### src/rtl/pcm_pkg.sv
// Shared types and sizing for the PCM playback fetch path.
// Holds the fetch FSM encoding, default buffer geometry and the half base-address helper.
package pcm_pkg;

    localparam int unsigned PCM_DATA_W     = 16;
    localparam int unsigned PCM_ADDR_W     = 10;
    localparam int unsigned PCM_HALF_PAIRS = 256;

    typedef enum logic [2:0] {
        WAIT  = 3'd0,
        RD_L  = 3'd1,
        RD_R  = 3'd2,
        CAP_R = 3'd3,
        HOLD  = 3'd4
    } pcm_state_e;

    // Each half holds interleaved L/R words, so it spans 2*half_pairs addresses.
    function automatic int unsigned pcm_base(input logic half, input int unsigned half_pairs);
        return half ? 32'(2 * half_pairs) : 32'd0;
    endfunction

endpackage

### src/rtl/pcm_fetch.sv
// Ping-pong reader from the PCM sample buffer to the AC97 frame generator.
// Optional PCM_FETCH_SILENCE_EN: serve zero samples combinationally while starved.
//
// state | meaning
// WAIT  | idle until the current half is marked ready
// RD_L  | left word address presented to the buffer
// RD_R  | right word address presented, left word captured
// CAP_R | right word captured, pair made valid
// HOLD  | pair held until the consumer accepts it
module pcm_fetch
    import pcm_pkg::*;
#(
    parameter int unsigned DATA_W     = PCM_DATA_W,
    parameter int unsigned ADDR_W     = PCM_ADDR_W,
    parameter int unsigned HALF_PAIRS = PCM_HALF_PAIRS
) (
    input  logic              CLK,
    input  logic              RST,
    input  logic [1:0]        HALF_RDY,
    output logic [1:0]        HALF_DONE,
    output logic [ADDR_W-1:0] ADDRB,
    output logic              ENB,
    input  logic [DATA_W-1:0] DOB,
    output logic [DATA_W-1:0] PCM_L,
    output logic [DATA_W-1:0] PCM_R,
    output logic              PCM_VLD,
    input  logic              PCM_RDY,
    output logic              UNDERRUN
);

    localparam int unsigned CNT_W = $clog2(HALF_PAIRS);

    pcm_state_e        state_q;
    logic              cur_q;
    logic [CNT_W-1:0]  cnt_q;
    logic [ADDR_W-1:0] addrb_q;
    logic              enb_q;
    logic [DATA_W-1:0] left_q;
    logic [DATA_W-1:0] pcm_l_q;
    logic [DATA_W-1:0] pcm_r_q;
    logic              vld_q;
    logic [1:0]        done_q;
    logic              underrun_q;

    logic [CNT_W-1:0]  cnt_d;
    logic [ADDR_W-1:0] base_d;
    logic [ADDR_W-1:0] addr_cur_d;
    logic [ADDR_W-1:0] addr_next_d;
    logic              last_pair;

    assign cnt_d       = cnt_q + CNT_W'(1);
    assign base_d      = ADDR_W'(pcm_base(cur_q, HALF_PAIRS));
    assign addr_cur_d  = base_d + ADDR_W'({cnt_q, 1'b0});
    assign addr_next_d = base_d + ADDR_W'({cnt_d, 1'b0});
    assign last_pair   = (cnt_q == CNT_W'(HALF_PAIRS - 1));

    always_ff @(posedge CLK) begin
        if (RST) begin
            state_q    <= WAIT;
            cur_q      <= 1'b0;
            cnt_q      <= '0;
            addrb_q    <= '0;
            enb_q      <= 1'b0;
            left_q     <= '0;
            pcm_l_q    <= '0;
            pcm_r_q    <= '0;
            vld_q      <= 1'b0;
            done_q     <= '0;
            underrun_q <= 1'b0;
        end else begin
            done_q     <= '0;
            underrun_q <= 1'b0;
            case (state_q)
                WAIT: begin
                    underrun_q <= PCM_RDY;
                    if (HALF_RDY[cur_q]) begin
                        addrb_q <= addr_cur_d;
                        enb_q   <= 1'b1;
                        state_q <= RD_L;
                    end
                end
                RD_L: begin
                    addrb_q <= addrb_q + ADDR_W'(1);
                    state_q <= RD_R;
                end
                // DOB now carries the left word addressed during RD_L.
                RD_R: begin
                    enb_q   <= 1'b0;
                    left_q  <= DOB;
                    state_q <= CAP_R;
                end
                CAP_R: begin
                    pcm_r_q <= DOB;
                    pcm_l_q <= left_q;
                    vld_q   <= 1'b1;
                    state_q <= HOLD;
                end
                HOLD: begin
                    if (PCM_RDY) begin
                        vld_q <= 1'b0;
                        if (last_pair) begin
                            done_q[cur_q] <= 1'b1;
                            cnt_q         <= '0;
                            cur_q         <= ~cur_q;
                            state_q       <= WAIT;
                        end else begin
                            cnt_q   <= cnt_d;
                            addrb_q <= addr_next_d;
                            enb_q   <= 1'b1;
                            state_q <= RD_L;
                        end
                    end
                end
                default: state_q <= WAIT;
            endcase
        end
    end

    assign HALF_DONE = done_q;
    assign ADDRB     = addrb_q;
    assign ENB       = enb_q;
    assign UNDERRUN  = underrun_q;

`ifdef PCM_FETCH_SILENCE_EN
    // A starved request is answered in the same cycle with a silent pair.
    logic silence;
    assign silence = (state_q == WAIT) && PCM_RDY;
    assign PCM_VLD = vld_q | silence;
    assign PCM_L   = silence ? '0 : pcm_l_q;
    assign PCM_R   = silence ? '0 : pcm_r_q;
`else
    assign PCM_VLD = vld_q;
    assign PCM_L   = pcm_l_q;
    assign PCM_R   = pcm_r_q;
`endif

endmodule

### config.mk
export PLATFORM = ihp-sg13g2
export DESIGN_NAME = pcm_fetch
export DESIGN_NICKNAME = d
export VERILOG_FILES = /design/src/rtl/pcm_pkg.sv /design/src/rtl/pcm_fetch.sv
export SDC_FILE = /design/constraint.sdc
export NUM_CORES = 1
export LEC_CHECK = 0
export ABC_AREA = 0
export CAP_MARGIN = 40
export CORE_ASPECT_RATIO = 2
export CORE_UTILIZATION = 28
export CTS_CLUSTER_SIZE = 4
export DETAILED_ROUTE_END_ITERATION = 16
export DONT_BUFFER_PORTS = 1
export PLACE_DENSITY = 0.47
export REMOVE_ABC_BUFFERS = 1
export SLEW_MARGIN = 20
export SYNTH_ARGS = -nofsm -noshare
export SYNTH_HDL_FRONTEND = slang
export SYNTH_SLANG_ARGS = --single-unit
### constraint.sdc
create_clock -name CLK -period 1.4 [get_ports CLK]
set_input_delay 0.28 -clock CLK [delete_from_list [all_inputs] [get_ports CLK]]
set_output_delay 0.28 -clock CLK [all_outputs]
set_load 0.01 [all_outputs]
Word level (Yosys, flattened, before mapping)
Index checks and enable logic that the tools add are counted.
{"block": "op_classes", "n_bitwise": 5, "n_reduce_logical": 13, "eq_ne": 8, "n_mux": 20, "magnitude_cmp": 2, "n_addsub": 4}
{"operator": "two-way mux 10 bit", "count": 4}
{"operator": "case mux 10 bit (3 select lines)", "count": 1}
{"operator": "adder 10 x 9 -> 10 bit", "count": 2}
{"operator": "case mux 3 bit (5 select lines)", "count": 1}
{"operator": "adder 10 x 1 -> 10 bit (second input constant)", "count": 1}
{"operator": "adder 8 x 1 -> 8 bit (second input constant)", "count": 1}
{"operator": "== test 8 bit (second input constant)", "count": 1}
{"operator": "two-way mux 1 bit", "count": 8}
{"operator": "two-way mux 8 bit", "count": 1}
{"operator": "AND reduction 4 bit", "count": 2}
{"operator": "== test 3 x 2 -> 1 bit (second input constant)", "count": 2}
{"operator": "two-way mux 3 bit", "count": 2}
{"operator": "!= test 2 bit (second input constant)", "count": 3}
{"operator": "AND reduction 2 bit", "count": 3}
{"operator": "nonzero test 3 bit", "count": 2}
{"operator": "inverter 1 bit", "count": 5}
{"operator": "OR reduction 4 bit", "count": 1}
{"operator": "== test 3 x 1 -> 1 bit (second input constant)", "count": 1}
{"operator": "== test 3 bit (second input constant)", "count": 1}
{"operator": "logical NOT 3 bit", "count": 1}
{"operator": "case mux 1 bit (3 select lines)", "count": 1}
{"operator": "AND reduction 3 bit", "count": 1}
{"operator": "less-than comparator 1 x 2 -> 1 bit (second input constant)", "count": 1}
{"operator": "case mux 1 bit (2 select lines)", "count": 1}
{"operator": "5 further kinds", "count": 5}
{"block": "word_totals", "register_bits": 75, "wordCells": 63, "out_inout_bits": 47}

Depth between registers and ports, before layout
Gate-level depths: netlist of the first run.
{"block": "logic_depth", "depth_word": 5, "depth_mapped": 7}

Worst setup path after synthesis of the first run
No wires, ideal clock.
{"block": "synth_path", "path_kind": "flip-flop to flip-flop", "from": "register cnt_q[4]", "to": "register addrb_q[1] (netlist: ADDRB[1])", "setup_time_ns": 0.138, "t_arrival_ns": 0.957, "setup_slack_ns": 0.305, "path_stages_with_launch": 6, "cell_sequence": "dfrbpq_1 > nand4_1 > o21ai_1 > a21oi_2 > buf_4 > a221oi_1"}
{"block": "synth_between", "elab_chain_cells": 3}
{"element": "from (decl)", "line_no": "pcm_fetch.sv:35", "source": "logic [CNT_W-1:0] cnt_q;"}
{"element": "from (signal assigned)", "line_no": "pcm_fetch.sv:107", "source": "cnt_q <= cnt_d;"}
{"element": "== test 8 bit", "line_no": "pcm_fetch.sv:55", "source": "assign last_pair = (cnt_q == CNT_W'(HALF_PAIRS - 1));"}
{"element": "!= test 2 bit (no source line)"}
{"element": "AND reduction 4 bit (no source line)"}
{"element": "to (signal assigned)", "line_no": "pcm_fetch.sv:77", "source": "addrb_q <= addr_cur_d;"}
{"element": "to (signal assigned)", "line_no": "pcm_fetch.sv:83", "source": "addrb_q <= addrb_q + ADDR_W'(1);"}
{"element": "to (signal assigned)", "line_no": "pcm_fetch.sv:108", "source": "addrb_q <= addr_next_d;"}
{"element": "to (decl)", "line_no": "pcm_fetch.sv:36", "source": "logic [ADDR_W-1:0] addrb_q;"}
No other way between the ends.
A chain may end at the register's enable or synchronous reset.

Worst setup path after layout of the first run
{"block": "layout_path", "from": "register state_q[1]", "to": "register addrb_q[9] (netlist: ADDRB[9])"}
{"block": "layout_between", "elab_chain_cells": 3}
{"element": "from (decl)", "line_no": "pcm_fetch.sv:33", "source": "pcm_state_e state_q;"}
{"element": "from (signal assigned)", "line_no": "pcm_fetch.sv:59", "source": "state_q <= WAIT;"}
{"element": "from (signal assigned)", "line_no": "pcm_fetch.sv:79", "source": "state_q <= RD_L;"}
{"element": "from (signal assigned)", "line_no": "pcm_fetch.sv:84", "source": "state_q <= RD_R;"}
{"element": "== test 3 bit, or another cell as far along", "line_no": "pcm_fetch.sv:73", "source": "case (state_q)"}
{"element": "!= test 2 bit (no source line) / nonzero test 3 bit (equally long branches)"}
{"element": "AND reduction 4 bit (no source line)"}
Parallel ways exist; a longest one is shown, timed or not.

==> results of run 1 <==
-- path summary, 6_finish.rpt --
path	from	to	slack, ps
min reg2reg	cur_q	HALF_DONE[0]	280
max	state_q[1]	ADDRB[9]	130
min	RST	left_q[11]	40
max reg2reg	state_q[1]	ADDRB[9]	130
-- state kept, by name, summed over array words and instances (netlist names), 2 cells and up --
signal     count
state_q        3
PCM_L         16
PCM_R         16
HALF_DONE      2
cnt_q          8
ADDRB         10
left_q        16
-- power by group --
part,internal (µW),switching [µW]
sequential,3000,53.7
clock,1720,723
combinational,85.4,159
-- placed cells by master (no fill, tap or decap), drive strengths merged --
cell    count
nor4        6
tiehi      75
mux2        2
nor3       14
or3         5
o21ai      15
a21o        2
nand3       5
and4        3
nand2     105
nand3b      2
a221oi      5
and2        5
nand2b      6
xnor2      10
a21oi      67
xor2        1
buf        55
or2         2
nor2b       2
a22oi       3
nor2       26
nand4       3
and3        1
dfrbpq     75
inv        18
-- critical path: stages (launching register included) --
cell      delay (ps)
dfrbpq_1         220
buf_2            130
nor2_1           150
and2_1           230
buf_1            170
and2_1           110
o21ai_1           70
a21oi_1           80
-- cell type report --
type / instances / area [µm²] / area share
Clock inverter: 5 / 27.2 / 0.00341
Timing Repair Buffer: 38 / 321 / 0.0402
Inverter: 13 / 70.8 / 0.00886
Tie cell: 75 / 544 / 0.0681
Multi-Input combinational cell: 290 / 2600 / 0.326
Clock buffer: 17 / 749 / 0.0938
Sequential cell: 75 / 3670 / 0.460
-- per-stage QoR --
stage,utilization,total power [µW]
2_1_floorplan,-,3230
3_3_place_gp,0.310,3330
3_5_place_dp,0.310,3330
4_1_cts,0.343,5820
5_1_grt,0.343,5940
6_report,0.343,5750
-- kinds of logic after synthesis --
family	synth area share
simple gates	0.231
compound gates	0.134
flops	0.558
buf+inv	0.0457
xor+xnor	0.0242
mux	0.00551
other cells	0.00110
-- metal layers --
layer	global-route usage	up-vias
Metal1	-	1565
Metal2	0.155	1307
Metal3	0.0758	62
Metal4	0.00150	0
Metal5	0	-
==> reports/summary.txt, run 1 <==
status = finished, violations left
failing checks = fanout limit
Hold Path Stages = 1
die width = 143 µm
critical-path maximum fanout = 8
Tmin final = 1270 ps
Total Wirelength = 14100 µm
CTS H-Tree Depth = 4
clk sinks = 75
later-pin clock latency in the skew report = 290 ps
die span in y = 252 µm
GRT Resource Usage Total = 0.0560
Syn Std Cell Area = 0.00658 mm²
R2R cell count = 7
CTS tree = done
top cells by area, synth = dfrbpq_1, nand2_1, a21oi_1
clock buffer depth = 2
Final Cell Area = 0.00799 mm²
Detail Placement HPWL = 10700 µm
setup TNS = 0 ps
Nets = 531
worst path arrival time = 1440 ps
row cnt = 57
VDD IR-drop max = 8.59 mV
DR vias = 2934
# Taps = 0
share of layout cells above drive strength 1 = 0.0585
Starting Density = 0.283
max cap viols = 0
Hold WC Path Type = input pin to flip-flop
area grow syn2layout = 21.3%
final-report max-slew violation count = 0
Mapped Cells = 404
Slew HR = 0.872
Top Layer Used = Metal4
post-synthesis sequential area ratio = 0.558
fmax = 788 MHz
Non-Filler Instances = 513
final setup fails = 0
Crit. End Element = flip-flop
Fin Hold WS = 40.7 ps
CTS clk-pin slew, worst paths = 30 ps
Synth Area per Inst = 16.3 µm²
cts repair resizes = 0
Power Density = 719 mW/mm²
Placer Congestion = 0.488
CP required = 1570 ps
Num CTS Buffers = 17
Worst Skew = 4.47 ps
period utilization = 0.906
DR pass1 iterations = 4
Post-DP Area = 0.00721 mm²
Netlist cell types = 37
first-pass GRT wire length = 21400 µm
Iteration-0 DRC Markers = 165
Root Driver = buf_8
wl on Metal2 = 8200 µm
hold buffers post-CTS = 0
top post-synthesis cells by count = nand2_1, dfrbpq_1, a21oi_1, nor2_1, buf_1
postcts setup bufs = 0
Setup crit start kind = flip-flop
grt ovf = 0
Yosys top cell area share = 0.558
dpl cells = 491
Core Area = 0.0233 mm²
number of global-route vias before repair = 2947
Yosys Warn Count = 1
Synth Flop Type = dfrbpq_1
Post-DRT Antenna Nets = 0
Yosys reg bits = 75
Metal4 WL = 451 µm
largest net degree at the start of global routing = 77
antenna diode count = 0
Final WS setup = 131 ps
pins over their fanout limit = 1
# port buffers = 0
Setup WS pre-CTS = 160 ps
Pleak = 0.984 µW
kind of critical path = flip-flop to flip-flop
DR DRC count = 0
final hold vios = 0
post-DR wirelength/cell = 27.5 µm
most frequent cell after synthesis = nand2_1
worst slew pin tran = 321 ps
cell taking the most area after synthesis = dfrbpq_1
filler cell count = 1539
WL Metal3 = 5460 µm
Via density = 5.72
initial antenna violation count = 0
die footprint = 0.0361 mm²
I/O pin count = 68
unrepaired setup endpoints after global routing = no
Power figures use the tool's default switching activity.
==> run 2, diff against run 1 <==
Settings changed: CELL_PAD_IN_SITES_DETAIL_PLACEMENT set to 1, CELL_PAD_IN_SITES_GLOBAL_PLACEMENT set to 2, MAX_ROUTING_LAYER set to Metal4, PLACE_DENSITY 0.47 to 0.64.
==> run 2 against run 1 <==
Net effect:
- the run still ends with fanout limit unresolved
- clock-buffer cell count unchanged
- critical endpoint is now ADDRB[5]
- sequential share of layout area up 0.17 points
- via count up 1.1%
- die area unchanged
- setup slack worse by 6.0 ps
- fmax down 0.47%
- critical path type unchanged
==> reports/summary.txt, run 2 (synthesis results as in run 1) <==
first-pass GRT wire length = 23500 µm (+10%)
CTS H-Tree Depth = 4 (unchanged)
routing usage on Metal4 = 0.00100 (-0.000501)
CTS clk-pin slew, worst paths = 30 ps (about the same)
period utilization = 0.911 (+0.00430)
Nets = 532 (+0.19%)
r2r startpoint = state_q[1]
Num CTS Buffers = 17 (unchanged)
DR vias = 2967 (+1.1%)
VDD IR-drop max = 6.41 mV (-25%)
antenna diode count = 0 (unchanged)
Core Area = 0.0233 mm² (unchanged)
# port buffers = 0 (unchanged)
most frequent cells in the layout = nand2_1, dfrbpq_1, tiehi
Most Used Layer, Global Route = Metal2
clk sinks = 75 (unchanged)
Detail Placement HPWL = 11700 µm (+8.7%)
CP required = 1560 ps (about the same)
FF-to-FF End = ADDRB[5]
grt ovf = 0 (unchanged)
Finished Core Util = 0.342 (-0.00125)
CTS tree = done
Total Wirelength = 15300 µm (+8.4%)
DR pass1 iterations = 4 (unchanged)
Power Density = 726 mW/mm² (+1.0%)
post-DR wirelength/cell = 29.7 µm (+8.2%)
GRT Resource Usage Total = 0.0849 (+0.0288)
Placer Congestion = 0.638 (+31%)
hold buffers post-CTS = 0 (unchanged)
Pleak = 0.942 µW (-4.2%)
Post-DRT Antenna Nets = 0 (unchanged)
kind of critical path = flip-flop to flip-flop
Crit. End Element = flip-flop
worst path arrival time = 1430 ps (about the same)
row cnt = 57 (unchanged)
# Taps = 0 (unchanged)
most common cell after layout, fill and taps aside = nand2_1
status = finished, violations left
die span in y = 252 µm (unchanged)
later-pin clock latency in the skew report = 300 ps (about the same)
number of global-route vias before repair = 3151 (+6.9%)
Worst Skew = 7.71 ps (+3.23 ps)
fmax = 784 MHz (-0.47%)
critical-path maximum fanout = 7 (-1)
Power, Total = 5780 µW (+0.66%)
area grow syn2layout = 20.9%
pins over their fanout limit = 1 (unchanged)
share of layout cells above drive strength 1 = 0.0564 (-0.00206)
setup TNS = 0 ps (unchanged)
max cap viols = 0 (unchanged)
postcts setup bufs = 0 (unchanged)
R2R cell count = 5 (-2)
failing checks = fanout limit
Starting Density = 0.283 (unchanged)
Slew HR = 0.905 (+0.0326)
Hold WC Path Type = input pin to flip-flop
Iteration-0 DRC Markers = 136 (-18%)
Post-DP Area = 0.00718 mm² (-0.40%)
worst slew pin tran = 239 ps (-81.7 ps)
Root Driver = buf_8
Hold Path Stages = 1 (unchanged)
final hold vios = 0 (unchanged)
Hold Path End = left_q[11]
final-report max-slew violation count = 0 (unchanged)
cts repair resizes = 0 (unchanged)
final setup fails = 0 (unchanged)
clock buffer depth = 2 (unchanged)
die width = 143 µm (unchanged)
Via density = 5.77 (+0.93%)
Tmin final = 1280 ps (+6.02 ps)
worst hold start = RST
initial antenna violation count = 0 (unchanged)
Reg2Reg Setup Slack = 120 ps (about the same)
Worst path slowest cell = nand2b_1
DR DRC count = 0 (unchanged)
largest net degree at the start of global routing = 77 (unchanged)
Final Cell Area = 0.00796 mm² (-0.36%)
unrepaired setup endpoints after global routing = no
Metal3 Track Usage GR = 0.0860 (+0.0102)
die footprint = 0.0361 mm² (unchanged)
slowest stage delay, CP = 260 ps (+30 ps)
I/O pin count = 68 (unchanged)
filler cell count = 1692 (+9.9%)
crit-path cells = nand2b_1 -> nor2_2 -> a21oi_2 -> buf_1 -> a221oi_1
grt Metal2 use = 0.167 (+0.0124)
Setup crit start kind = flip-flop
==> run 2: cell types whose count changed in the layout (fill, tap and decap cells not counted), sizes merged <==
cell / change
buf: +1
==> run 2: how the worst max path moves through the flow <==
stage	startpoint	end	slack, ps	cells after the start
6_report	state_q[1]	ADDRB[5]	120	5
3_5_place_dp	state_q[1]	PCM_L[4]	110	5
3_3_place_gp	state_q[1]	ADDRB[2]	120	5
5_1_grt	state_q[1]	PCM_L[4]	10	5
4_1_cts	state_q[1]	PCM_L[4]	110	5
2_1_floorplan	state_q[1]	PCM_L[0]	180	4
==> run 2: report_power, final <==
group / total, µW / internal, µW / switching (µW)
registers: 3060 / 3000 / 52.4
clock network: 2470 / 1720 / 751
logic: 256 / 83.7 / 172
total: 5780 / 4810 / 975
==> run 2: critical path: cells and delay by family, from the launching register on <==
family	cells	cell delay (ps)
and+or+nand+nor	2	490
AOI/OAI and AO/OA	2	260
DFF	1	230
buffers and inverters	1	160
==> run 2: routing by layer <==
| layer | wire length (µm) | up-vias |
|---|---|---|
| Metal1 | - | 1562 |
| Metal2 | 8860 | 1353 |
| Metal3 | 5970 | 52 |
| Metal4 | 450 | 0 |
| Metal5 | 0 | - |
==> run 2: final cells by class <==
type,instances,area [µm²],share of cell area
tie cells,75,544,0.0684
inverters,13,70.8,0.00889
clock inverters,5,27.2,0.00342
clock buffers,17,749,0.0941
flip-flops and latches,75,3670,0.462
multi-input cells,290,2600,0.327
repair buffers,39,292,0.0367
==> run 2: through the flow <==
step / hold WS, ps / cells / worst slack (ps)
after floorplan: 257 / 453 / 177
after global placement: 276 / 492 / 117
after detailed placement: 281 / 492 / 109
after CTS: 36.3 / 514 / 107
after global routing: 30.9 / 514 / 12.2
final: 42.0 / 514 / 125
==> run 3, diff against run 2 <==
Settings changed: CORE_UTILIZATION 28 to 40, PLACE_DENSITY 0.64 to 0.85.
==> run 3 against run 2 <==
Net effect:
- the run still ends with fanout limit unresolved
- register-to-register slack about the same
- clock skew increased by 5.1 ps
- global-route usage increased by 1.7 points
- highest routed layer unchanged
==> reports/summary.txt, run 3 (synthesis results as in run 1) <==
status = finished, violations left
failing checks = fanout limit
later-pin clock latency in the skew report = 300 ps (about the same)
Fin Hold WS = 34.9 ps (-7.14 ps)
slowest stage delay, CP = 250 ps (about the same)
final hold vios = 0 (unchanged)
unrepaired setup endpoints after global routing = no
post-DR wirelength/cell = 27.5 µm (-7.6%)
largest net degree at the start of global routing = 77 (unchanged)
I/O pin count = 68 (unchanged)
Pleak = 0.493 µW (-48%)
Iteration-0 DRC Markers = 190 (+40%)
Hold WC Path Type = input pin to flip-flop
Starting Density = 0.411 (+0.128)
Crit. End Element = flip-flop
initial antenna violation count = 0 (unchanged)
Detail Placement HPWL = 10700 µm (-8.7%)
kind of critical path = flip-flop to flip-flop
Worst path slowest cell = nand2b_1
Slew HR = 0.889 (-0.0157)
setup TNS = 0 ps (unchanged)
clock buffer depth = 2 (unchanged)
Power Density = 723 mW/mm² (-0.50%)
worst slew pin tran = 279 ps (+39.3 ps)
DR DRC count = 0 (unchanged)
number of global-route vias before repair = 3021 (-4.1%)
Buf/Inv on CP = 1 (unchanged)
DR vias = 2988 (+0.71%)
die width = 126 µm (-12%)
die span in y = 216 µm (-14%)
final setup fails = 0 (unchanged)
CTS H-Tree Depth = 4 (unchanged)
most common cell after layout, fill and taps aside = nand2_1
Core Area = 0.0160 mm² (-31%)
pins over their fanout limit = 1 (unchanged)
die footprint = 0.0272 mm² (-25%)
crit-path leading delay family = simple AND/OR/NAND/NOR gates
GRT Resource Usage Total = 0.102 (+0.0173)
Placer Congestion = 0.612 (-4.1%)
Worst Skew = 12.9 ps (+5.15 ps)
row cnt = 47 (-18%)
max cap viols = 0 (unchanged)
Setup crit start kind = flip-flop
share of layout cells above drive strength 1 = 0.0588 (+0.00240)
area grow syn2layout = 20.7%
VDD IR-drop max = 54.4 mV (+750%)
Post-DRT Antenna Nets = 0 (unchanged)
Root Driver = buf_8
worst path arrival time = 1430 ps (about the same)
first-pass GRT wire length = 21600 µm (-8.1%)
fmax = 787 MHz (+0.32%)
Via density = 5.86 (+1.5%)
Nets = 528 (-0.75%)
most frequent cells in the layout = nand2_1, dfrbpq_1, tiehi
Reg2Reg Setup Slack = 130 ps (about the same)
DR pass1 iterations = 4 (unchanged)
Num CTS Buffers = 17 (unchanged)
Total Wirelength = 14000 µm (-8.3%)
antenna diode count = 0 (unchanged)
# port buffers = 0 (unchanged)
critical-path maximum fanout = 8 (+1)
final-report max-slew violation count = 0 (unchanged)
clk sinks = 75 (unchanged)
CTS clk-pin slew, worst paths = 30 ps (about the same)
cts repair resizes = 0 (unchanged)
period utilization = 0.908 (-0.00295)
Finished Core Util = 0.496 (+0.154)
filler cell count = 1107 (-35%)
grt ovf = 0 (unchanged)
Tmin final = 1270 ps (-4.13 ps)
# Taps = 0 (unchanged)
crit-path cells = nand2b_1 -> nor2_2 -> a21oi_2 -> buf_1 -> a221oi_1
CTS tree = done
CP required = 1550 ps (about the same)
## run 3: cell types whose count changed in the layout (fill, tap and decap cells not counted)
cell	before	now
buf_8	1	2
buf_1	34	29
## run 3: final cells by class
class | instances | area, µm² | share of cell area
Tie cell | 75 | 544 | 0.0685
Sequential cell | 75 | 3670 | 0.462
Timing Repair Buffer | 35 | 279 | 0.0352
Inverter | 13 | 70.8 | 0.00890
Clock buffer | 17 | 749 | 0.0943
Multi-Input combinational cell | 290 | 2600 | 0.327
Clock inverter | 5 | 27.2 | 0.00342
## run 3: timing repair
item	CTS	global route
hold buffers	0	0
setup buffers	0	2
setup endpoints to repair	0	2
## run 3: stage by stage
step	area (µm²)	std cells	power, µW	setup slack (ps)
after floorplan	6890	453	3230	177
after global placement	7150	486	3320	171
after detailed placement	7150	486	3330	147
after CTS	7930	508	5790	126
after global routing	7950	510	5920	9.84
final	7950	510	5740	129
## run 3: path summary, 6_finish.rpt
kind,depth (start not counted),endpoint,startpoint
setup / recovery,5,ADDRB[3],state_q[2]
hold / removal,1,left_q[0],RST
setup reg to reg,5,ADDRB[3],state_q[2]
hold reg to reg,2,PCM_L[12],left_q[12]
## run 3: power by group
| part | internal, µW | switching (µW) | total [µW] |
|---|---|---|---|
| sequential | 3000 | 53.9 | 3060 |
| combinational | 84.4 | 165 | 249 |
| clock | 1720 | 717 | 2440 |
| total | 4810 | 935 | 5740 |
## run 3: layer usage
layer	up-vias	wire (µm)	track usage
Metal5	-	0	-
Metal4	0	316	0.00458
Metal3	53	4920	0.0908
Metal2	1371	8780	0.215
Metal1	1564	-	-
## run 3: worst register-to-register path, delay by kind of cell, from the launching register on
| kind | cells | stage delay [ps] |
|---|---|---|
| flip-flops | 1 | 230 |
| AND/OR/NAND/NOR | 2 | 480 |
| buffers and inverters | 1 | 150 |
| AO/OA/AOI/OAI | 2 | 260 |
